Note: the PDK is modified. The flow below ran on IHP SG13G2 with a modified .lib file, in which the cells' delays, pin capacitances and power were randomly rescaled. The results are therefore not those of the original IHP SG13G2. The other PDK files (.lef, .gds, wire RC) are unchanged.

--- src/rtl/mac_pkg.sv ---
// Shared types and widths for the MAC dot-product sequencer.
package mac_pkg;

  localparam int unsigned OPD_W    = 4;
  localparam int unsigned ACC_W    = 8;
  localparam int unsigned SHADOW_W = 12;

  typedef enum logic [2:0] {
    IDLE  = 3'd0,
    CLR   = 3'd1,
    RUN   = 3'd2,
    DRAIN = 3'd3,
    CAPT  = 3'd4
  } seq_state_t;

  typedef struct packed {
    logic [OPD_W-1:0] a;
    logic [OPD_W-1:0] b;
  } opd_pair_t;

endpackage

--- src/rtl/mac_dot_sequencer_if.sv ---
// Operand-pair stream from upstream into the sequencer's FIFO.
interface mac_dot_sequencer_if;
  import mac_pkg::*;

  logic             in_valid;
  logic             in_ready;
  logic [OPD_W-1:0] in_a;
  logic [OPD_W-1:0] in_b;

  modport master (output in_valid, output in_a, output in_b, input in_ready);
  modport slave  (input in_valid, input in_a, input in_b, output in_ready);

endinterface

--- src/rtl/mac_operand_fifo.sv ---
// Synchronous operand-pair FIFO; pointers carry a wrap bit to tell full from empty.
module mac_operand_fifo
  import mac_pkg::*;
#(
  parameter int unsigned DEPTH = 4
) (
  input  logic      clk,
  input  logic      rst,
  input  logic      push,
  input  logic      pop,
  input  opd_pair_t din,
  output logic      full,
  output logic      empty,
  output opd_pair_t dout
);

  localparam int unsigned PTR_W = $clog2(DEPTH);

  opd_pair_t        mem [DEPTH];
  logic [PTR_W:0]   wr_q;
  logic [PTR_W:0]   rd_q;

  assign empty = (wr_q == rd_q);
  assign full  = (wr_q[PTR_W] != rd_q[PTR_W]) &&
                 (wr_q[PTR_W-1:0] == rd_q[PTR_W-1:0]);
  assign dout  = mem[rd_q[PTR_W-1:0]];

  always_ff @(posedge clk) begin
    if (rst) begin
      wr_q <= '0;
      rd_q <= '0;
    end else begin
      if (push && !full) wr_q <= wr_q + (PTR_W+1)'(1);
      if (pop && !empty) rd_q <= rd_q + (PTR_W+1)'(1);
    end
  end

  // Storage needs no reset; occupancy is defined by the pointers alone.
  always_ff @(posedge clk) begin
    if (push && !full) mem[wr_q[PTR_W-1:0]] <= din;
  end

endmodule

--- src/rtl/mac_dot_sequencer.sv ---
// Feeds buffered nibble pairs to the 4x4 MAC stage and captures the finished dot product.
// Optional overflow flag built when MAC_SEQ_OVF_EN is defined.
module mac_dot_sequencer
  import mac_pkg::*;
#(
  parameter int unsigned DEPTH = 4,
  parameter int unsigned LEN_W = 4
) (
  input  logic              clk,
  input  logic              rst,
  mac_dot_sequencer_if.slave opd,
  input  logic              start,
  input  logic [LEN_W-1:0]  vec_len,
  output logic [OPD_W-1:0]  mac_a,
  output logic [OPD_W-1:0]  mac_b,
  output logic              mac_clr,
  input  logic [ACC_W-1:0]  mac_acc,
  output logic              busy,
  output logic              done,
  output logic [ACC_W-1:0]  result,
  output logic              ovf
);

  seq_state_t       state_q, state_d;
  logic [LEN_W-1:0] remaining_q, remaining_d;
  logic [OPD_W-1:0] mac_a_d, mac_b_d;
  logic [ACC_W-1:0] result_d;
  logic             done_d;
  logic             push, pop, fifo_full, fifo_empty;
  opd_pair_t        fifo_din, fifo_dout;

  assign fifo_din     = '{a: opd.in_a, b: opd.in_b};
  assign push         = opd.in_valid && !fifo_full;
  assign opd.in_ready = !fifo_full;

  mac_operand_fifo #(.DEPTH(DEPTH)) u_fifo (
    .clk   (clk),
    .rst   (rst),
    .push  (push),
    .pop   (pop),
    .din   (fifo_din),
    .full  (fifo_full),
    .empty (fifo_empty),
    .dout  (fifo_dout)
  );

  // MAC clear tracks reset so both stages start from zero together.
  assign mac_clr = rst || (state_q == CLR);
  assign busy    = (state_q != IDLE);

  always_comb begin
    state_d     = state_q;
    remaining_d = remaining_q;
    mac_a_d     = '0;
    mac_b_d     = '0;
    result_d    = result;
    done_d      = 1'b0;
    pop         = 1'b0;
    case (state_q)
      IDLE: begin
        if (start) begin
          remaining_d = vec_len;
          state_d     = CLR;
        end
      end
      CLR:   state_d = (remaining_q == '0) ? DRAIN : RUN;
      // Empty FIFO issues zero operands, which leave the accumulator untouched.
      RUN: begin
        if (!fifo_empty) begin
          pop         = 1'b1;
          mac_a_d     = fifo_dout.a;
          mac_b_d     = fifo_dout.b;
          remaining_d = remaining_q - LEN_W'(1);
          if (remaining_q == LEN_W'(1)) state_d = DRAIN;
        end
      end
      DRAIN: state_d = CAPT;
      CAPT: begin
        result_d = mac_acc;
        done_d   = 1'b1;
        state_d  = IDLE;
      end
      default: state_d = IDLE;
    endcase
  end

  always_ff @(posedge clk) begin
    if (rst) begin
      state_q     <= IDLE;
      remaining_q <= '0;
      mac_a       <= '0;
      mac_b       <= '0;
      result      <= '0;
      done        <= 1'b0;
    end else begin
      state_q     <= state_d;
      remaining_q <= remaining_d;
      mac_a       <= mac_a_d;
      mac_b       <= mac_b_d;
      result      <= result_d;
      done        <= done_d;
    end
  end

`ifdef MAC_SEQ_OVF_EN
  // Full-precision shadow of the dot product to detect accumulator wrap.
  logic [SHADOW_W-1:0] shadow_q, shadow_d;
  logic                ovf_q, ovf_d;

  always_comb begin
    shadow_d = shadow_q;
    ovf_d    = ovf_q;
    if (state_q == CLR) begin
      shadow_d = '0;
      ovf_d    = 1'b0;
    end else if (pop) begin
      shadow_d = shadow_q + SHADOW_W'(fifo_dout.a) * SHADOW_W'(fifo_dout.b);
    end
    if (state_q == CAPT) ovf_d = (shadow_q > SHADOW_W'(255));
  end

  always_ff @(posedge clk) begin
    if (rst) begin
      shadow_q <= '0;
      ovf_q    <= 1'b0;
    end else begin
      shadow_q <= shadow_d;
      ovf_q    <= ovf_d;
    end
  end

  assign ovf = ovf_q;
`else
  assign ovf = 1'b0;
`endif

endmodule

--- src/flat_wrapper.sv ---
// flat-port wrapper written by rule: the top's interface ports become plain ports
module mac_dot_sequencer_flat import mac_pkg::*;
#(
  parameter int unsigned DEPTH = 4,
  parameter int unsigned LEN_W = 4
)
  (clk, rst, start, vec_len, mac_a, mac_b, mac_clr, mac_acc, busy, done, result, ovf, opd_in_valid, opd_in_a, opd_in_b, opd_in_ready);
  mac_dot_sequencer_if opd_i ();
  input  logic clk;
  input  logic rst;
  input  logic start;
  input  logic [LEN_W-1:0] vec_len;
  output logic [OPD_W-1:0] mac_a;
  output logic [OPD_W-1:0] mac_b;
  output logic mac_clr;
  input  logic [ACC_W-1:0] mac_acc;
  output logic busy;
  output logic done;
  output logic [ACC_W-1:0] result;
  output logic ovf;
  input wire logic [$bits(opd_i.in_valid)-1:0] opd_in_valid;
  input wire logic [$bits(opd_i.in_a)-1:0] opd_in_a;
  input wire logic [$bits(opd_i.in_b)-1:0] opd_in_b;
  output wire logic [$bits(opd_i.in_ready)-1:0] opd_in_ready;
  assign opd_i.in_valid = opd_in_valid;
  assign opd_i.in_a = opd_in_a;
  assign opd_i.in_b = opd_in_b;
  assign opd_in_ready = opd_i.in_ready;
  mac_dot_sequencer #(.DEPTH(DEPTH), .LEN_W(LEN_W)) u_core (.clk(clk), .rst(rst), .opd(opd_i), .start(start), .vec_len(vec_len), .mac_a(mac_a), .mac_b(mac_b), .mac_clr(mac_clr), .mac_acc(mac_acc), .busy(busy), .done(done), .result(result), .ovf(ovf));
endmodule
--- config.mk ---
export PLATFORM = ihp-sg13g2
export DESIGN_NAME = mac_dot_sequencer_flat
export DESIGN_NICKNAME = d
export VERILOG_FILES = /design/src/rtl/mac_pkg.sv /design/src/rtl/mac_dot_sequencer_if.sv /design/src/rtl/mac_operand_fifo.sv /design/src/rtl/mac_dot_sequencer.sv /design/src/flat_wrapper.sv
export SDC_FILE = /design/constraint.sdc
export NUM_CORES = 1
export LEC_CHECK = 0
export ABC_CLOCK_PERIOD_IN_PS = 1300
export BUFFER_PORTS_ARGS = -buffer_cell sg13g2_buf_2
export CORE_MARGIN = 25
export CORE_UTILIZATION = 25
export DETAILED_ROUTE_END_ITERATION = 6
export LIB_FILES = /design/modified/sg13g2_stdcell_typ_1p20V_25C.lib
export PLACE_DENSITY = 0.52
export SYNTH_ARGS = -nofsm -noshare
export SYNTH_HDL_FRONTEND = slang
export SYNTH_SLANG_ARGS = --single-unit
--- constraint.sdc ---
create_clock -name clk -period 1.3 [get_ports clk]
set_input_delay 0.065 -clock clk [delete_from_list [all_inputs] [get_ports clk]]
set_output_delay 0.065 -clock clk [all_outputs]
set_load 0.03 [all_outputs]
--- ihp-sg13g2_excerpts/config.mk ---
# From ihp-sg13g2/config.mk (excerpt)
# The design's config.mk overrides what is set with ?=.
export DONT_USE_CELLS += \
sg13g2_lgcp_1 \
sg13g2_sighold \
sg13g2_slgcp_1 \
sg13g2_dfrbp_2
export IO_PLACER_V ?= Metal2
export IO_PLACER_H ?= Metal3
export MIN_ROUTING_LAYER    ?= Metal2
export MAX_ROUTING_LAYER    ?= Metal5
--- ihp-sg13g2_excerpts/tech.lef ---
# From ihp-sg13g2/lef/sg13g2_tech.lef (excerpt)
LAYER Metal1
  TYPE ROUTING ;
  DIRECTION HORIZONTAL ;
  PITCH 0.42 ;
  WIDTH 0.16 ;
END Metal1
LAYER Metal2
  TYPE ROUTING ;
  DIRECTION VERTICAL ;
  PITCH 0.48 ;
  WIDTH 0.20 ;
END Metal2
LAYER Metal3
  TYPE ROUTING ;
  DIRECTION HORIZONTAL ;
  PITCH 0.42 ;
  WIDTH 0.20 ;
END Metal3
LAYER Metal4
  TYPE ROUTING ;
  DIRECTION VERTICAL ;
  PITCH 0.48 ;
  WIDTH 0.20 ;
END Metal4
LAYER Metal5
  TYPE ROUTING ;
  DIRECTION HORIZONTAL ;
  PITCH 0.42 ;
  WIDTH 0.20 ;
END Metal5
# From ihp-sg13g2/lef/sg13g2_stdcell.lef (excerpt)
SITE CoreSite
  CLASS CORE ;
  SIZE 0.48 BY 3.78 ;
END CoreSite
--- ihp-sg13g2_excerpts/setRC.tcl ---
# From ihp-sg13g2/setRC.tcl (excerpt)
# kohm/um and pF/um, for estimates until the routed wires are extracted.
set_layer_rc -layer Metal2 -resistance 2.53519E-03 -capacitance 1.69121E-04
set_layer_rc -layer Metal3 -resistance 1.54329E-03 -capacitance 1.82832E-04
set_layer_rc -layer Metal4 -resistance 6.31424E-04 -capacitance 1.66454E-04
set_layer_rc -layer Metal5 -resistance 6.84051E-04 -capacitance 8.57431E-05
set_wire_rc -signal -resistance 2.07259E-03 -capacitance 1.73072E-04
set_wire_rc -clock -resistance 2.48603E-03 -capacitance 1.44812E-04
--- ihp-sg13g2_excerpts/modified/cells.lib ---
/* modified .lib: these are not the original PDK's values */
/* Excerpt of the modified library that the flow read. Cells: for some kinds of gate, the type with
   the most total area after synthesis of the first run. Some cells of the worst setup path after
   layout of the first run are included. Delay tables are given for some arcs of that path, cut to
   the rows and columns near its slews and loads. Of an arc's conditions, only those that set its
   delay on the path are kept. Further tables are examples, with their first few index points only.
   Everything else is left out. */
/* /design/modified/sg13g2_stdcell_typ_1p20V_25C.lib (modified) */
library (sg13g2_stdcell_typ_1p20V_25C) {
  delay_model : table_lookup;
  capacitive_load_unit (1,pf);
  leakage_power_unit : "1pW";
  time_unit : "1ns";
  voltage_unit : "1V";
  input_threshold_pct_fall : 50;
  input_threshold_pct_rise : 50;
  nom_voltage : 1.2;
  output_threshold_pct_fall : 50;
  output_threshold_pct_rise : 50;
  slew_lower_threshold_pct_fall : 20;
  slew_lower_threshold_pct_rise : 20;
  slew_upper_threshold_pct_fall : 80;
  slew_upper_threshold_pct_rise : 80;
  power_lut_template (POWER_7x7ds1) {
    variable_1 : input_transition_time;
    variable_2 : total_output_net_capacitance;
  }
  lu_table_template (TIMING_DELAY_7x7ds1) {
    variable_1 : input_net_transition;
    variable_2 : total_output_net_capacitance;
  }
  power_lut_template (passive_POWER_7x1ds1) {
    variable_1 : input_transition_time;
  }
  cell (sg13g2_a21oi_1) {
    area : 9.072;
    cell_leakage_power : 174.005;
    pin (Y) {
      direction : "output";
      function : "!((A1*A2)+B1)";
      timing () {
        related_pin : "A1";
        timing_sense : negative_unate;
        timing_type : combinational;
        cell_rise (TIMING_DELAY_7x7ds1) {
          index_1 ("0.0186, 0.0966, 0.174");
          index_2 ("0.001, 0.0234, 0.039");
          values ( \
            "0.0516012, 0.196573, 0.29561", \
            "0.0799126, 0.232278, 0.331781", \
            "0.0954103, 0.262297, 0.363066" \
          );
        }
      }
    }
    pin (A1) {
      direction : "input";
      capacitance : 0.00217002;
    }
    pin (A2) {
      direction : "input";
      capacitance : 0.00219563;
    }
    pin (B1) {
      direction : "input";
      capacitance : 0.00207237;
    }
  }
  cell (sg13g2_and2_1) {
    area : 9.072;
    cell_leakage_power : 244.946;
    pin (X) {
      direction : "output";
      function : "(A*B)";
      timing () {
        related_pin : "A";
        timing_sense : positive_unate;
        timing_type : combinational;
        cell_rise (TIMING_DELAY_7x7ds1) {
          index_1 ("0.0186, 0.0966");
          index_2 ("0.001, 0.0234");
          values ( \
            "0.0656345, 0.133731", \
            "0.0975023, 0.166563" \
          );
        }
      }
    }
    pin (A) {
      direction : "input";
      capacitance : 0.00269511;
    }
    pin (B) {
      direction : "input";
      capacitance : 0.00268829;
    }
  }
  cell (sg13g2_buf_1) {
    area : 7.2576;
    cell_leakage_power : 233.872;
    pin (X) {
      direction : "output";
      function : "A";
    }
    pin (A) {
      direction : "input";
      capacitance : 0.00226339;
    }
  }
  cell (sg13g2_buf_2) {
    area : 9.072;
    pin (X) {
      direction : "output";
      function : "A";
      timing () {
        related_pin : "A";
        timing_sense : positive_unate;
        timing_type : combinational;
        cell_rise (TIMING_DELAY_7x7ds1) {
          index_1 ("0.0186, 0.0966, 0.174");
          index_2 ("0.001, 0.0468, 0.078");
          values ( \
            "0.0555076, 0.12494, 0.168267", \
            "0.0925733, 0.163076, 0.206356", \
            "0.116556, 0.188525, 0.231871" \
          );
        }
      }
    }
    pin (A) {
      direction : "input";
      capacitance : 0.00261926;
    }
  }
  cell (sg13g2_dfrbpq_1) {
    area : 48.9888;
    cell_leakage_power : 633.04;
    pin (Q) {
      direction : "output";
      function : "IQ";
      timing () {
        related_pin : "CLK";
        timing_sense : non_unate;
        timing_type : rising_edge;
        cell_fall (TIMING_DELAY_7x7ds1) {
          index_1 ("0.0186, 0.0966, 0.174");
          index_2 ("0.0234, 0.039, 0.0648");
          values ( \
            "0.202844, 0.236419, 0.291833", \
            "0.239447, 0.273155, 0.32854", \
            "0.263944, 0.297614, 0.352982" \
          );
        }
      }
    }
    pin (CLK) {
      direction : "input";
      capacitance : 0.0026312;
      internal_power () {
        rise_power (passive_POWER_7x1ds1) {
          index_1 ("0.0186, 0.0966");
          values ( \
            "0.0114887, 0.0110869" \
          );
        }
      }
    }
    pin (D) {
      direction : "input";
      capacitance : 0.00134864;
    }
    pin (RESET_B) {
      direction : "input";
      capacitance : 0.00483233;
    }
    ff (IQ,IQN) {
      clear : "RESET_B'";
      clocked_on : "CLK";
      next_state : "D";
    }
  }
  cell (sg13g2_inv_1) {
    area : 5.4432;
    cell_leakage_power : 117.816;
    pin (Y) {
      direction : "output";
      function : "!(A)";
      timing () {
        related_pin : "A";
        timing_sense : negative_unate;
        timing_type : combinational;
        cell_rise (TIMING_DELAY_7x7ds1) {
          index_1 ("0.0186, 0.0966, 0.174");
          index_2 ("0.001, 0.0234, 0.039");
          values ( \
            "0.0191252, 0.0789541, 0.119167", \
            "0.0370451, 0.118462, 0.160278", \
            "0.0459971, 0.149758, 0.19645" \
          );
        }
      }
    }
    pin (A) {
      direction : "input";
      capacitance : 0.00266673;
    }
  }
  cell (sg13g2_mux2_1) {
    area : 18.144;
    cell_leakage_power : 495.141;
    pin (X) {
      direction : "output";
      function : "(!S*A0)+(S*A1)";
      timing () {
        related_pin : "S";
        timing_sense : negative_unate;
        timing_type : combinational;
        when : "(A0 * !A1)";
        cell_fall (TIMING_DELAY_7x7ds1) {
          index_1 ("0.0966, 0.174");
          index_2 ("0.001, 0.0234");
          values ( \
            "0.239069, 0.330816", \
            "0.26864, 0.360223" \
          );
        }
      }
      internal_power () {
        related_pin : "S";
        rise_power (POWER_7x7ds1) {
          index_1 ("0.0186, 0.0966");
          index_2 ("0.001, 0.0234, 0.039");
          values ( \
            "0.00608144, 0.00633644, 0.00635486", \
            "0.00602024, 0.00626231, 0.00630144" \
          );
        }
      }
    }
    pin (A0) {
      direction : "input";
      capacitance : 0.00208541;
    }
    pin (A1) {
      direction : "input";
      capacitance : 0.00216346;
    }
    pin (S) {
      direction : "input";
      capacitance : 0.00378773;
    }
  }
  cell (sg13g2_nand2_1) {
    area : 7.2576;
    cell_leakage_power : 162.491;
    pin (Y) {
      direction : "output";
      function : "!(A*B)";
      internal_power () {
        related_pin : "B";
        rise_power (POWER_7x7ds1) {
          index_1 ("0.0186, 0.0966");
          index_2 ("0.001, 0.0234");
          values ( \
            "0.00118925, 0.0012792", \
            "0.00109625, 0.00119621" \
          );
        }
      }
    }
    pin (A) {
      direction : "input";
      capacitance : 0.00207787;
    }
    pin (B) {
      direction : "input";
      capacitance : 0.00214425;
    }
  }
  cell (sg13g2_nand3_1) {
    area : 9.072;
    pin (Y) {
      direction : "output";
      function : "!(A*B*C)";
      timing () {
        related_pin : "C";
        timing_sense : negative_unate;
        timing_type : combinational;
        cell_fall (TIMING_DELAY_7x7ds1) {
          index_1 ("0.0186, 0.0966, 0.174");
          index_2 ("0.001, 0.0234");
          values ( \
            "0.0485784, 0.163636", \
            "0.070459, 0.190199", \
            "0.0849056, 0.212656" \
          );
        }
      }
    }
    pin (A) {
      direction : "input";
      capacitance : 0.00207343;
    }
    pin (B) {
      direction : "input";
      capacitance : 0.00216683;
    }
    pin (C) {
      direction : "input";
      capacitance : 0.002145;
    }
  }
  cell (sg13g2_nor2_1) {
    area : 7.2576;
    cell_leakage_power : 133.507;
    pin (Y) {
      direction : "output";
      function : "!(A+B)";
    }
    pin (A) {
      direction : "input";
      capacitance : 0.00234132;
    }
    pin (B) {
      direction : "input";
      capacitance : 0.00224768;
    }
  }
  cell (sg13g2_nor2_2) {
    area : 10.8864;
    pin (Y) {
      direction : "output";
      function : "!(A+B)";
      timing () {
        related_pin : "B";
        timing_sense : negative_unate;
        timing_type : combinational;
        cell_rise (TIMING_DELAY_7x7ds1) {
          index_1 ("0.0966, 0.174, 0.3294");
          index_2 ("0.001, 0.0234");
          values ( \
            "0.0768615, 0.198531", \
            "0.0925975, 0.240803", \
            "0.114421, 0.305446" \
          );
        }
      }
    }
    pin (A) {
      direction : "input";
      capacitance : 0.00446856;
    }
    pin (B) {
      direction : "input";
      capacitance : 0.00431533;
    }
  }
  cell (sg13g2_o21ai_1) {
    area : 9.072;
    cell_leakage_power : 214.022;
    pin (Y) {
      direction : "output";
      function : "!((A1+A2)*B1)";
      timing () {
        related_pin : "A1";
        timing_sense : negative_unate;
        timing_type : combinational;
        cell_rise (TIMING_DELAY_7x7ds1) {
          index_1 ("0.0186, 0.0966, 0.174");
          index_2 ("0.001, 0.0234");
          values ( \
            "0.0688467, 0.230336", \
            "0.0982087, 0.263713", \
            "0.117301, 0.292278" \
          );
        }
      }
    }
    pin (A1) {
      direction : "input";
      capacitance : 0.00256238;
    }
    pin (A2) {
      direction : "input";
      capacitance : 0.00253886;
    }
    pin (B1) {
      direction : "input";
      capacitance : 0.00243932;
    }
  }
  cell (sg13g2_or3_1) {
    area : 12.7008;
    cell_leakage_power : 241.408;
    pin (X) {
      direction : "output";
      function : "(A+B+C)";
      timing () {
        related_pin : "A";
        timing_sense : positive_unate;
        timing_type : combinational;
        cell_rise (TIMING_DELAY_7x7ds1) {
          index_1 ("0.0186, 0.0966, 0.174");
          index_2 ("0.001, 0.0234, 0.039");
          values ( \
            "0.096189, 0.196974, 0.262101", \
            "0.157109, 0.258481, 0.323549", \
            "0.198526, 0.301525, 0.366537" \
          );
        }
      }
    }
    pin (A) {
      direction : "input";
      capacitance : 0.00204944;
    }
    pin (B) {
      direction : "input";
      capacitance : 0.00199683;
    }
    pin (C) {
      direction : "input";
      capacitance : 0.00189843;
    }
  }
  cell (sg13g2_tiehi) {
    area : 7.2576;
    cell_leakage_power : 77.8086;
    pin (L_HI) {
      direction : "output";
      function : "1";
    }
  }
  cell (sg13g2_xnor2_1) {
    area : 14.5152;
    cell_leakage_power : 385.639;
    pin (Y) {
      direction : "output";
      function : "!(A^B)";
      timing () {
        related_pin : "A";
        timing_sense : positive_unate;
        timing_type : combinational;
        when : "B";
        cell_fall (TIMING_DELAY_7x7ds1) {
          index_1 ("0.0186, 0.0966");
          index_2 ("0.001, 0.0234, 0.039");
          values ( \
            "0.0904151, 0.213296, 0.294928", \
            "0.135552, 0.258691, 0.340512" \
          );
        }
      }
    }
    pin (A) {
      direction : "input";
      capacitance : 0.00505961;
    }
    pin (B) {
      direction : "input";
      capacitance : 0.00457948;
    }
  }
}
(results with the modified .lib)
# --- Yosys cells after proc, flatten, opt, wreduce, memory -nomap -nowiden ---
# Memory sizes are Yosys's and may differ from the RTL's. A register that Yosys moved wholly into a read port is not among the register bits.
# Cells that the tools add are included.
totals:
  ff_bits: 22
  ram_bits: 32
  elab_cells: 49
  mem_count: 1
mem_list:
  columns: ["memory", "words", "word_bits", "read_ports", "rd_ports_with_merged_regs", "wr", "line_no", "text"]
  rows:
  - ["u_core.u_fifo.mem", 4, 8, 1, 1, 1, "mac_operand_fifo.sv:19", "opd_pair_t mem [DEPTH];"]
classes:
  add_sub_neg: 3
  eq_ne: 11
  muxes: 13
  n_bitwise: 1
  reduce_logical: 14
op_table:
  columns: ["op", "count"]
  rows:
  - ["$pmux W3 S4", 1]
  - ["$mux W3", 3]
  - ["$mux W4", 2]
  - ["$pmux W4 S2", 1]
  - ["$add A3 B1 Y3 const B", 2]
  - ["$eq A3 B2 Y1 const B", 2]
  - ["$mux W1", 6]
  - ["$reduce_and A3 Y1", 2]
  - ["$eq A4 B1 Y1 const B", 1]
  - ["$logic_and A1 B1 Y1", 4]
  - ["$logic_not A4 Y1", 1]
  - ["$ne A2 B2 Y1 const B", 2]
  - ["$sub A4 B1 Y4 const B", 1]
  - ["$eq A3 B1 Y1 const B", 1]
  - ["$eq A3 B3 Y1", 1]
  - ["$eq A3 B3 Y1 const B", 1]
  - ["$logic_not A3 Y1", 1]
  - ["$reduce_bool A3 Y1", 1]
  - ["$reduce_or A3 Y1", 1]
  - ["$eq A2 B2 Y1", 1]
  - ["$logic_not A1 Y1", 2]
  - ["$ne A2 B1 Y1 const B", 1]
  - ["$reduce_bool A2 Y1", 1]
  - ["$logic_or A1 B1 Y1", 1]
  - ["other kinds (2)", 2]

# --- Depth between registers and ports, before layout ---
# Gate-level depths: netlist of the first run.
depth:
  depth_word: 7
  ltp_mapped: 6
  depth_no_buf: 5

# --- Modules after synthesis ---
# From an unflattened synthesis of the first run, not the netlist that was laid out.
unflattened:
  hier_cells: 240
  area_unflattened_um2: 5307.1
by_module_without_submodules:
  columns: ["module", "instances", "cells_per_inst", "area_per_inst_um2", "seq_area_each_um2"]
  rows:
  - ["mac_operand_fifo", 1, 119, 3273.2, 1959.6]
  - ["mac_dot_sequencer", 1, 121, 2033.9, 1175.7]

# --- Worst setup path before layout of the first run ---
# OpenSTA, ideal clock, no wires.
synth_path:
  path_kind: "reg2reg"
  startpoint: "register u_core.u_fifo.wr_q[0]"
  endpoint: "memory u_core.u_fifo.mem[0][0] (netlist bit)"
  setup_ns: 0.122
  t_arrival_ns: 1.155
  slack_ns: 0.023
  path_stages_with_launch: 6
  path_cell_list: "dfrbpq_1 > xnor2_1 > nand3b_1 > nand2_2 > nor3_2 > mux2_1"
synth_between:
  elab_chain_cells: 7
synth_rtl:
  columns: ["element", "line_no", "text"]
  rows:
  - ["start: declaration", "mac_operand_fifo.sv:20", "logic [PTR_W:0] wr_q;"]
  - ["start signal: assignment", "mac_operand_fifo.sv:33", "if (push && !full) wr_q <= wr_q + (PTR_W+1)'(1);"]
  - ["$eq A2 B2 Y1 (*)", "mac_operand_fifo.sv:25", "(wr_q[PTR_W-1:0] == rd_q[PTR_W-1:0]);"]
  - ["$logic_and A1 B1 Y1 (*)", "mac_operand_fifo.sv:24", "assign full = (wr_q[PTR_W] != rd_q[PTR_W]) &&"]
  - ["$logic_not A1 Y1 (*)", null, null]
  - ["net opd_in_ready", "flat_wrapper.sv:24", "output wire logic [$bits(opd_i.in_ready)-1:0] opd_in_ready;"]
  - ["$logic_and A1 B1 Y1", "mac_dot_sequencer.sv:33", "assign push = opd.in_valid && !fifo_full;"]
  - ["$logic_and A1 B1 Y1 (*)", "mac_operand_fifo.sv:40", "if (push && !full) mem[wr_q[PTR_W-1:0]] <= din;"]
  - ["$mux W1 (*)", "mac_operand_fifo.sv:40", null]
  - ["$mux W1 (implied by the code) (*)", "mac_operand_fifo.sv:40", null]
  - ["end: declaration", "mac_operand_fifo.sv:19", null]
# Mark *: on every way through the listed nets, which the timed path passes. The rest lies on a longest branch.

# --- Final worst setup path of the first run ---
layout_path:
  startpoint: "register u_core.u_fifo.wr_q[1]"
  endpoint: "memory u_core.u_fifo.mem[1][2] (netlist bit)"
layout_between:
  elab_chain_cells: 7
layout_rtl:
  columns: ["element", "line_no"]
  rows:
  - ["$eq A2 B2 Y1", "mac_operand_fifo.sv:25"]
  - ["$logic_and A1 B1 Y1", "mac_operand_fifo.sv:24"]
  - ["$logic_not A1 Y1", "mac_operand_fifo.sv:40, mac_dot_sequencer.sv:33"]
  - ["$logic_and A1 B1 Y1", "mac_dot_sequencer.sv:33"]
  - ["$logic_and A1 B1 Y1", "mac_operand_fifo.sv:40"]
  - ["$mux W1", "mac_operand_fifo.sv:40"]
  - ["$mux W1 (implied by the code)", "mac_operand_fifo.sv:40"]
# Parallel ways exist; a longest one is shown, timed or not.

# --- The excerpt's cells in the synthesized netlist of the first run ---
synth_cells_by_type:
  columns: ["cell", "count", "total_area_um2"]
  rows:
  - ["dfrbpq_1", 62, 3037.3]
  - ["mux2_1", 35, 635.0]
  - ["nand2_1", 20, 145.2]
  - ["a21oi_1", 14, 127.0]
  - ["and2_1", 11, 99.8]
  - ["nor2_1", 12, 87.1]
  - ["xnor2_1", 6, 87.1]
  - ["buf_1", 10, 72.6]
  - ["o21ai_1", 6, 54.4]
  - ["nand3_1", 4, 36.3]
  - ["nor2_2", 3, 32.7]
  - ["inv_1", 4, 21.8]
  - ["or3_1", 1, 12.7]
  - ["tiehi", 1, 7.3]
  - ["other types (14)", 32, 578.8]
  - ["total", 221, 5035.0]

# --- Worst setup path after layout of the first run, arc by arc ---
# Extracted parasitics: loads include the wires, and delays are computed at the effective capacitance, not at the whole load.
layout_launch:
  path_kind: "reg2reg"
  launch_clock_arrival_ns: 0.2837
layout_arcs:
  columns: ["cell", "pins", "edge_in_out", "input_wire_delay_ns", "in_slew_ns", "load_pF", "cell_delay_ns", "out_arrival_ns"]
  rows:
  - ["dfrbpq_1", "CLK to Q", "rise to fall", 0.0000, 0.0256, 0.0251, 0.2098, 0.4935]
  - ["xnor2_1", "A to Y", "fall to fall", 0.0001, 0.0804, 0.0062, 0.1546, 0.6483]
  - ["nand3b_1", "C to Y", "fall to rise", 0.0000, 0.0774, 0.0145, 0.0846, 0.7329]
  - ["nand3_1", "C to Y", "rise to fall", 0.0001, 0.0718, 0.0116, 0.1196, 0.8526]
  - ["nor2_2", "B to Y", "fall to rise", 0.0000, 0.1060, 0.0033, 0.0918, 0.9445]
  - ["buf_2", "A to X", "rise to rise", 0.0000, 0.0714, 0.0515, 0.1565, 1.1010]
  - ["mux2_1", "S to X", "rise to fall", 0.0012, 0.1106, 0.0041, 0.2571, 1.3593]
layout_path_end:
  t_arrival_ns: 1.3594
  t_required_ns: 1.4658
  slack_ns: 0.1065

(results with the modified .lib)
==> flow_summary.ini, run 1 <==
[floorplanning]
core_area_um2 = 19700
num_io_pins = 45
die_w_um = 192
taps = 0
dieArea_um2 = 36800
rows = 37
die_h_um = 192
initial_core_util_pct = 25.5

[yosys]
syn_area_um2 = 5030
syn_inst = 221
yosysSeqAreaShare_pct = 60.3
synthFlopType = dfrbpq_1
synth_area_leaders = dfrbpq_1, mux2_1, mux4_1
synth_cell_type_count = 28
synth_top_area_cell = dfrbpq_1
ys_ff_latch = 62
synth_top_area_share_pct = 60.3
yosys_warnings = 1
avgSynthCellArea_um2 = 22.8

[power_and_ir_drop]
power.leakage_nw = 1180
powerDensity_nw_per_um2 = 897
peakVddDrop_v = 0.00500

[detailed_routing]
ant_nets = 0
first_pass_iters = 4
num_vias = 1864
drtIter0Drc = 33
drcViolationCount = 0
wire_per_inst_um = 24.2
finalWirelength_um = 8740
via_per_inst = 5.16

[placement]
dpl.hpwl_um = 6510
post_dp_cell_area_um2 = 5930
port_buffers = 43
globalplace.congestion = 0.505
placed_cells = 332

[clock_tree]
htreeDepth = 4
cts_made_buffers = 17
numClockSinks = 62
cts_root_buffer = buf_8
cts_tree = done
clock_path_buffers = 2
clock_latency_ns = 0.29
cts.reportedPaths.clkPinSlew_ns = 0.03

[layout]
fin_nets = 385
n_fill_cell = 1249
drive_gt1_share_pct = 20.2
seqCellArea_um2 = 3040
finalInstanceArea_um2 = 6870
final_cells = 361
multi_input_area_um2 = 1900
num_antenna_cells = 0
area_delta_synth_final_pct = 36.5
postLayoutCoreUtil_pct = 34.8
final_cell_mix = dfrbpq_1, tiehi, buf_2

[grt]
grt_pass1_wl_um = 13700
grt_use_total_pct = 3.46
grt_max_degree = 17
antenna_found_initial = 0
overflow = 0
first_global_vias = 2082

[timing]
slew_viol_final = 0
tightest_slew_ns = 0.240
maxClockFrequency_mhz = 838
slew-limit-headroom_pct = 90.4
setup_tns_ns = 0
fin_crit_ns = 1.19
period_share_pct = 91.8
finalHoldViolations = 0
drv_fanout = 1
skew_ns = 0.00660
finalSetupViolations = 0
rsz0062_at_grt = false

[run]
cap_violations = 0

[critical_path]
crit_chain = xnor2_1 > nand3b_1 > nand3_1 > nor2_2 > buf_2 > mux2_1
reg2reg_slack_ns = 0.11
crit_slowest_cell = mux2_1
arrival_ns = 1.36
start_kind = flip-flop
critPathRequiredTime_ns = 1.47
end_kind = flip-flop
cpPeakStageDelay_ns = 0.26
cp_max_fo = 8
crit_type = reg2reg

[outcome]
status = complete, but fails checks
violations = fanout limit

[hold_path]
hold_path.class = in2reg
[cell type report]
type                    count  area share (%)
clock buffers              17            10.9
clock inverters             2           0.158
inverters                   4           0.317
multi-input cells         143            27.6
flip-flops and latches     62            44.2
tie cells                  63            6.65
repair buffers             70            10.1
[worst max-delay path, delay by kind of cell, from the launching register on]
kind	cells	cell delay (ns)
XOR/XNOR	1	0.15
buffers and inverters	1	0.16
flip-flops	1	0.21
multiplexers	1	0.26
AND/OR/NAND/NOR	3	0.29
[through the flow]
stage | power, mW | setup slack (ns) | hold slack [ns]
6_report | 6.16 | 0.107 | 0.0261
5_1_grt | 6.42 | 0.00592 | 0.0131
4_1_cts | 6.22 | 0.0792 | 0.00454
3_5_place_dp | 4.02 | 0.0872 | 0.233
3_3_place_gp | 4.00 | 0.116 | 0.228
2_1_floorplan | 3.81 | 0.0230 | 0.132
[cell usage after synthesis (2+ instances only)]
cell type	count
dfrbpq_1	62
mux2_1	35
nand2_1	20
a21oi_1	14
nor2_1	12
and2_1	11
buf_1	10
mux4_1	8
o21ai_1	6
xnor2_1	6
inv_1	4
nand3_1	4
xor2_1	4
nand2b_1	3
nor2_2	3
nor3_1	3
nor4_1	3
nor2b_1	2
nor3_2	2
[state kept, by name, summed over array words and instances, names as in the netlist]
name                count
u_core.done             1
u_core.mac_a            4
u_core.mac_b            4
u_core.remaining_q      4
u_core.result           8
u_core.state_q          3
u_core.u_fifo.mem      32
u_core.u_fifo.rd_q      3
u_core.u_fifo.wr_q      3
[worst paths after layout]
kind	start	to	cells past startpoint
max	u_core.u_fifo.wr_q[1]$_SDFFE_PP0P_	u_core.u_fifo.mem[1][2]$_DFFE_PP_	6
min	opd_in_b[2]	u_core.u_fifo.mem[3][2]$_DFFE_PP_	2
max reg2reg	u_core.u_fifo.wr_q[1]$_SDFFE_PP0P_	u_core.u_fifo.mem[1][2]$_DFFE_PP_	6
min reg2reg	u_core.result[3]$_SDFFE_PP0P_	u_core.result[3]$_SDFFE_PP0P_	2
[kinds of logic (layout without fill, tap and decap cells)]
family          count (synthesis)  count (layout)  share of synthesized area, %
mux                            43              43                          18.7
xor+xnor                       10              10                          2.88
flops                          62              62                          60.3
compound gates                 20              20                          3.60
buf+inv                        14              93                          1.87
simple gates                   70              70                          12.4
other cells                     2              63                         0.288
[report_power, final]
| part | internal (mW) | switching, mW |
|---|---|---|
| registers | 3.28 | 0.133 |
| clock network | 1.49 | 0.665 |
| logic | 0.317 | 0.281 |
| total | 5.08 | 1.08 |
[repair_timing]
item / in CTS / in global routing
hold endpoints to repair: 12 / 0
resized for setup: 0 / 3
endpoints found under the setup margin: 0 / 7
hold buffers: 10 / 0
setup buffers: 0 / 0
[per-layer routing]
metal	track usage [%]	wire length (um)	part of all wire, %
Metal5	0	0	0
Metal2	7.48	4240	48
Metal4	0	46	0.53
Metal3	6.43	4460	51
Power figures use the tool's default switching activity.
==> run 2: changes to the inputs <==
--- a/config.mk
+++ b/config.mk
@@ -7,10 +7,11 @@
 export LEC_CHECK = 0
 export ABC_CLOCK_PERIOD_IN_PS = 1300
 export BUFFER_PORTS_ARGS = -buffer_cell sg13g2_buf_2
-export CORE_MARGIN = 25
+export CORE_MARGIN = 20
 export CORE_UTILIZATION = 25
 export DETAILED_ROUTE_END_ITERATION = 6
 export LIB_FILES = /design/modified/sg13g2_stdcell_typ_1p20V_25C.lib
+export MAX_ROUTING_LAYER = Metal4
 export PLACE_DENSITY = 0.52
 export SYNTH_ARGS = -nofsm -noshare
 export SYNTH_HDL_FRONTEND = slang
(results with the modified .lib)
==> flow_summary.ini, run 2 (same netlist as run 1, synthesis figures left out) <==
[outcome]
status = complete, but fails checks
violations = fanout limit

[grt]
grt_max_degree = 17
overflow = 0
first_global_vias = 2054
grt_pass1_wl_um = 13600
grt_use_total_pct = 5.27
antenna_found_initial = 0

[critical_path]
cp_max_fo = 8
start_kind = flip-flop
end_kind = flip-flop
cpPeakStageDelay_ns = 0.44
critPathRequiredTime_ns = 1.48
crit_type = reg2reg
crit_chain = buf_1 > mux4_1 > and2_1
arrival_ns = 1.36
crit_slowest_cell = mux4_1

[floorplanning]
dieArea_um2 = 33100
die_w_um = 182
taps = 0
rows = 36
core_area_um2 = 19300
initial_core_util_pct = 26.1
num_io_pins = 45
die_h_um = 182

[placement]
placed_cells = 330
port_buffers = 43
dpl.hpwl_um = 6120
globalplace.congestion = 0.579

[power_and_ir_drop]
powerDensity_nw_per_um2 = 898
pwr-share-seq_pct = 55.5
clock_power_share_pct = 35.1
pwr-share-comb_pct = 9.4
p_sw_share_pct = 17.3
p_int_mw = 5.08
switchingPower_mw = 1.07
peakVddDrop_v = 0.00480
power.leakage_nw = 1140

[timing]
drv_fanout = 1
finalSetupViolations = 0
skew_ns = 0.00295
setup_tns_ns = 0
period_share_pct = 90.8
tightest_slew_ns = 0.367
finalHoldViolations = 0
slew-limit-headroom_pct = 85.4
slew_viol_final = 0
rsz0062_at_grt = false
maxClockFrequency_mhz = 847
fin_crit_ns = 1.18

[clock_tree]
cts_root_buffer = buf_8
hold_buffers = 9
cts_setup_buffers = 0
cts_resized = 0
numClockSinks = 62
cts_tree = done
cts.reportedPaths.clkPinSlew_ns = 0.03
htreeDepth = 4
clock_latency_ns = 0.28
clock_path_buffers = 2
cts_made_buffers = 17

[layout]
fin_nets = 382
largest_reg_flops = 32
area_delta_synth_final_pct = 35.9
final_cell_mix = dfrbpq_1, tiehi, buf_2
num_antenna_cells = 0
n_fill_cell = 1220
drive_gt1_share_pct = 19.8
final_cells = 358

[detailed_routing]
num_vias = 1821
top_layer = Metal4
wire_per_inst_um = 23.8
wl_metal4_um = 4
first_pass_iters = 4
wl_metal3_um = 3490
drcViolationCount = 0
via_per_inst = 5.09
drtIter0Drc = 50
drt-metal2-wl_um = 5040
finalWirelength_um = 8530
ant_nets = 0

[hold_path]
hold_path.class = in2reg

[run]
cap_violations = 0
run 2: cell types whose count changed in the layout (fill, tap and decap cells not counted), sizes merged:
cell,delta
dlygate4sd3,-1
buf,-2
run 2: final cells by class:
type                       instances  area [um2]  area share (%)
sequential                        62        3040            44.4
multi-input combinational        143        1890            27.6
clock buffer                      17         749            11.0
timing repair buffer              67         675            9.87
tie                               63         457            6.68
inverter                           4        21.8           0.318
clock inverter                     2        10.9           0.159
run 2: layer usage:
| metal | global-route usage, % | vias up |
|---|---|---|
| Metal1 | - | 1037 |
| Metal5 | - | - |
| Metal3 | 5.66 | 2 |
| Metal4 | 0 | 0 |
| Metal2 | 10.0 | 782 |
run 2: worst max-delay path, delay by kind of cell, from the launching register on:
kind	cells	cell delay, ns
muxes	1	0.44
buffers and inverters	1	0.33
DFF	1	0.22
and+or+nand+nor	1	0.09
run 2: through the flow:
step / area [um2] / setup slack [ns] / total power, mW / utilization (%) / hold slack (ns)
floorplan: 5480 / 0.0230 / 3.81 / - / 0.132
global placement: 5930 / 0.128 / 4.00 / 30.8 / 0.204
detailed placement: 5930 / 0.114 / 4.01 / 30.8 / 0.205
CTS: 6840 / 0.113 / 6.21 / 35.5 / 0.0105
global route: 6840 / 0.0150 / 6.40 / 35.5 / 0.00629
finish: 6840 / 0.120 / 6.14 / 35.5 / 0.0243
run 2: final timing paths:
check	from	endpoint	slack (ns)	cells past startpoint
setup / recovery	u_core.u_fifo.rd_q[0]$_SDFFE_PP0P_	u_core.mac_b[0]$_SDFF_PP0_	0.12	3
hold / removal	opd_in_b[2]	u_core.u_fifo.mem[3][2]$_DFFE_PP_	0.02	2
setup reg to reg	u_core.u_fifo.rd_q[0]$_SDFFE_PP0P_	u_core.mac_b[0]$_SDFF_PP0_	0.12	3
hold reg to reg	u_core.result[7]$_SDFFE_PP0P_	u_core.result[7]$_SDFFE_PP0P_	0.28	2
run 2: power by group through the flow:
stage | Combinational (mW) | Clock, mW | Sequential (mW)
3_3_place_gp | 0.560 | 0 | 3.44
4_1_cts | 0.588 | 2.21 | 3.42
3_5_place_dp | 0.567 | 0 | 3.44
6_report | 0.581 | 2.15 | 3.41
2_1_floorplan | 0.417 | 0 | 3.40
5_1_grt | 0.663 | 2.29 | 3.45
==> run 3: changes to the inputs <==
--- a/config.mk
+++ b/config.mk
@@ -5,6 +5,7 @@
 export SDC_FILE = /design/constraint.sdc
 export NUM_CORES = 1
 export LEC_CHECK = 0
+export ABC_AREA = 1
 export ABC_CLOCK_PERIOD_IN_PS = 1300
 export BUFFER_PORTS_ARGS = -buffer_cell sg13g2_buf_2
 export CORE_MARGIN = 20
@@ -13,6 +14,7 @@
 export LIB_FILES = /design/modified/sg13g2_stdcell_typ_1p20V_25C.lib
 export MAX_ROUTING_LAYER = Metal4
 export PLACE_DENSITY = 0.52
+export SLEW_MARGIN = 20
 export SYNTH_ARGS = -nofsm -noshare
 export SYNTH_HDL_FRONTEND = slang
 export SYNTH_SLANG_ARGS = --single-unit
(results with the modified .lib)
==> flow_summary.ini, run 3 <==
[placement]
post_dp_cell_area_um2 = 6580
dpl.hpwl_um = 8330
port_buffers = 43
placed_cells = 514
globalplace.congestion = 0.648

[clock_tree]
htreeDepth = 4
cts_tree = done
cts_setup_buffers = 0
clock_path_buffers = 2
cts_root_buffer = buf_8
numClockSinks = 62
cts.reportedPaths.clkPinSlew_ns = 0.03
clock_latency_ns = 0.29
cts_made_buffers = 17

[yosys]
ys_ff_latch = 62
synth_top_area_share_pct = 53.1
synth_top_area_cell = dfrbpq_1
synth_cell_type_count = 18
synthFlopType = dfrbpq_1
synth_area_leaders = dfrbpq_1, nand2_1, nand3_1
syn_area_um2 = 5720
syn_inst = 401
avgSynthCellArea_um2 = 14.3
yosys_warnings = 1
yosysSeqAreaShare_pct = 53.1
ys_top_cells_by_count = nand2_1, nand3_1, inv_1
yosysMostFrequentCell = nand2_1

[floorplanning]
taps = 0
rows = 39
num_io_pins = 45
core_area_um2 = 22200
die_w_um = 191
dieArea_um2 = 36600
initial_core_util_pct = 25.7
die_h_um = 191

[critical_path]
crit_type = reg2reg
cp_max_fo = 7
end_kind = flip-flop
arrival_ns = 1.20
critPathRequiredTime_ns = 1.48
start_kind = flip-flop

[power_and_ir_drop]
peakVddDrop_v = 0.00860
power.leakage_nw = 1320
p_total_mw = 6.22
powerDensity_nw_per_um2 = 815

[grt]
busiest_layer = Metal2
overflow = 0
grt_pass1_wl_um = 17400
grt_use_metal2_pct = 9.99
metal4_usage_pct = 0
antenna_found_initial = 0
grt_max_degree = 17
first_global_vias = 2848
grt_use_total_pct = 5.94
grt_use_metal3_pct = 7.40

[timing]
slew_viol_final = 0
finalHoldViolations = 0
fin_crit_ns = 1.02
period_share_pct = 78.6
drv_fanout = 1
finalSetupViolations = 0
rsz0062_at_grt = false
skew_ns = 0.00468
setup_tns_ns = 0
tightest_slew_ns = 0.185
slew-limit-headroom_pct = 92.6
maxClockFrequency_mhz = 979

[detailed_routing]
ant_nets = 0
wl_metal4_um = 59
first_pass_iters = 4
via_per_inst = 4.83
wire_per_inst_um = 19.6
num_vias = 2661
drtIter0Drc = 63
wl_metal3_um = 4970
drt-metal2-wl_um = 5790
finalWirelength_um = 10800
drcViolationCount = 0

[layout]
num_antenna_cells = 0
layout_commonest_cell = nand2_1
drive_gt1_share_pct = 13.4
n_fill_cell = 1477
fin_nets = 575
postLayoutCoreUtil_pct = 34.4
largest_reg_flops = 32
area_delta_synth_final_pct = 33.5
finalInstanceArea_um2 = 7630
final_cell_mix = nand2_1, inv_1, nand3_1
final_cells = 551

[outcome]
status = complete, but fails checks
violations = fanout limit

[run]
cap_violations = 0

[hold_path]
hold_path.class = in2reg
run 3: cell count changes in the layout (fill, tap and decap cells not counted), moves of 12 or more:
cell	before	now
inv_1	6	65
nand2b_1	3	35
a21oi_1	14	0
nand2_1	20	117
o21ai_1	6	21
nand3_1	4	65
mux2_1	35	0
nor2_1	12	0
run 3: power by group:
part           total, mW  switching [mW]  internal, mW
logic              0.709           0.467         0.241
clock network       2.19           0.699          1.49
registers           3.32           0.112          3.21
run 3: final cells by class:
class | instances | area (um2) | area share (%)
clock buffer | 17 | 749 | 9.82
clock inverter | 2 | 10.9 | 0.143
multi-input combinational | 253 | 2120 | 27.8
tie | 63 | 457 | 5.99
timing repair buffer | 82 | 836 | 11.0
sequential | 62 | 3040 | 39.8
inverter | 72 | 423 | 5.54
run 3: layer usage:
metal,vias up,share of wire [%]
Metal5,-,0
Metal4,0,0.55
Metal3,18,46
Metal2,1116,53
Metal1,1527,-
run 3: timing repair:
item	in CTS	in global routing
gates resized for setup	0	0
hold endpoints to repair	42	0
hold buffers	18	0
endpoints found under the setup margin	0	0
run 3: critical path, stage by stage, from the launching register on:
cell and delay [ns]:
dfrbpq_1 0.20, inv_1 0.08, nand2_1 0.03, nand2_1 0.06
nand3b_1 0.05, nand2_1 0.07, inv_2 0.05, nand2_1 0.05
inv_2 0.07, buf_1 0.13, nand3_1 0.08, nand2_1 0.04
run 3: path summary, 6_finish.rpt:
kind	start	endpoint	cells after the start	slack [ns]
max	u_core.u_fifo.rd_q[0]$_SDFFE_PP0P_	u_core.u_fifo.mem[2][6]$_DFFE_PP_	11	0.28
min	vec_len[3]	u_core.remaining_q[3]$_SDFFE_PP0P_	5	0.05
max reg2reg	u_core.u_fifo.rd_q[0]$_SDFFE_PP0P_	u_core.u_fifo.mem[2][6]$_DFFE_PP_	11	0.28
min reg2reg	u_core.u_fifo.mem[1][4]$_DFFE_PP_	u_core.u_fifo.mem[1][4]$_DFFE_PP_	2	0.26
run 3: metrics by stage:
| step | setup slack [ns] | hold slack (ns) |
|---|---|---|
| after detailed placement | 0.278 | 0.249 |
| after global placement | 0.306 | 0.246 |
| after CTS | 0.270 | 0.0272 |
| after global routing | 0.149 | 0.0514 |
| final | 0.278 | 0.0473 |
| after floorplan | 0.331 | 0.156 |
run 3: kinds of logic (layout without fill, tap and decap cells):
group / after synthesis / in the layout / share of synthesized area (%)
other: 2 / 63 / 0.254
and+or+nand+nor: 230 / 230 / 33.2
DFF: 62 / 62 / 53.1
AOI/OAI and AO/OA: 22 / 22 / 3.55
xor gates and xnor gates: 1 / 1 / 0.254
buffers and inverters: 84 / 173 / 9.58
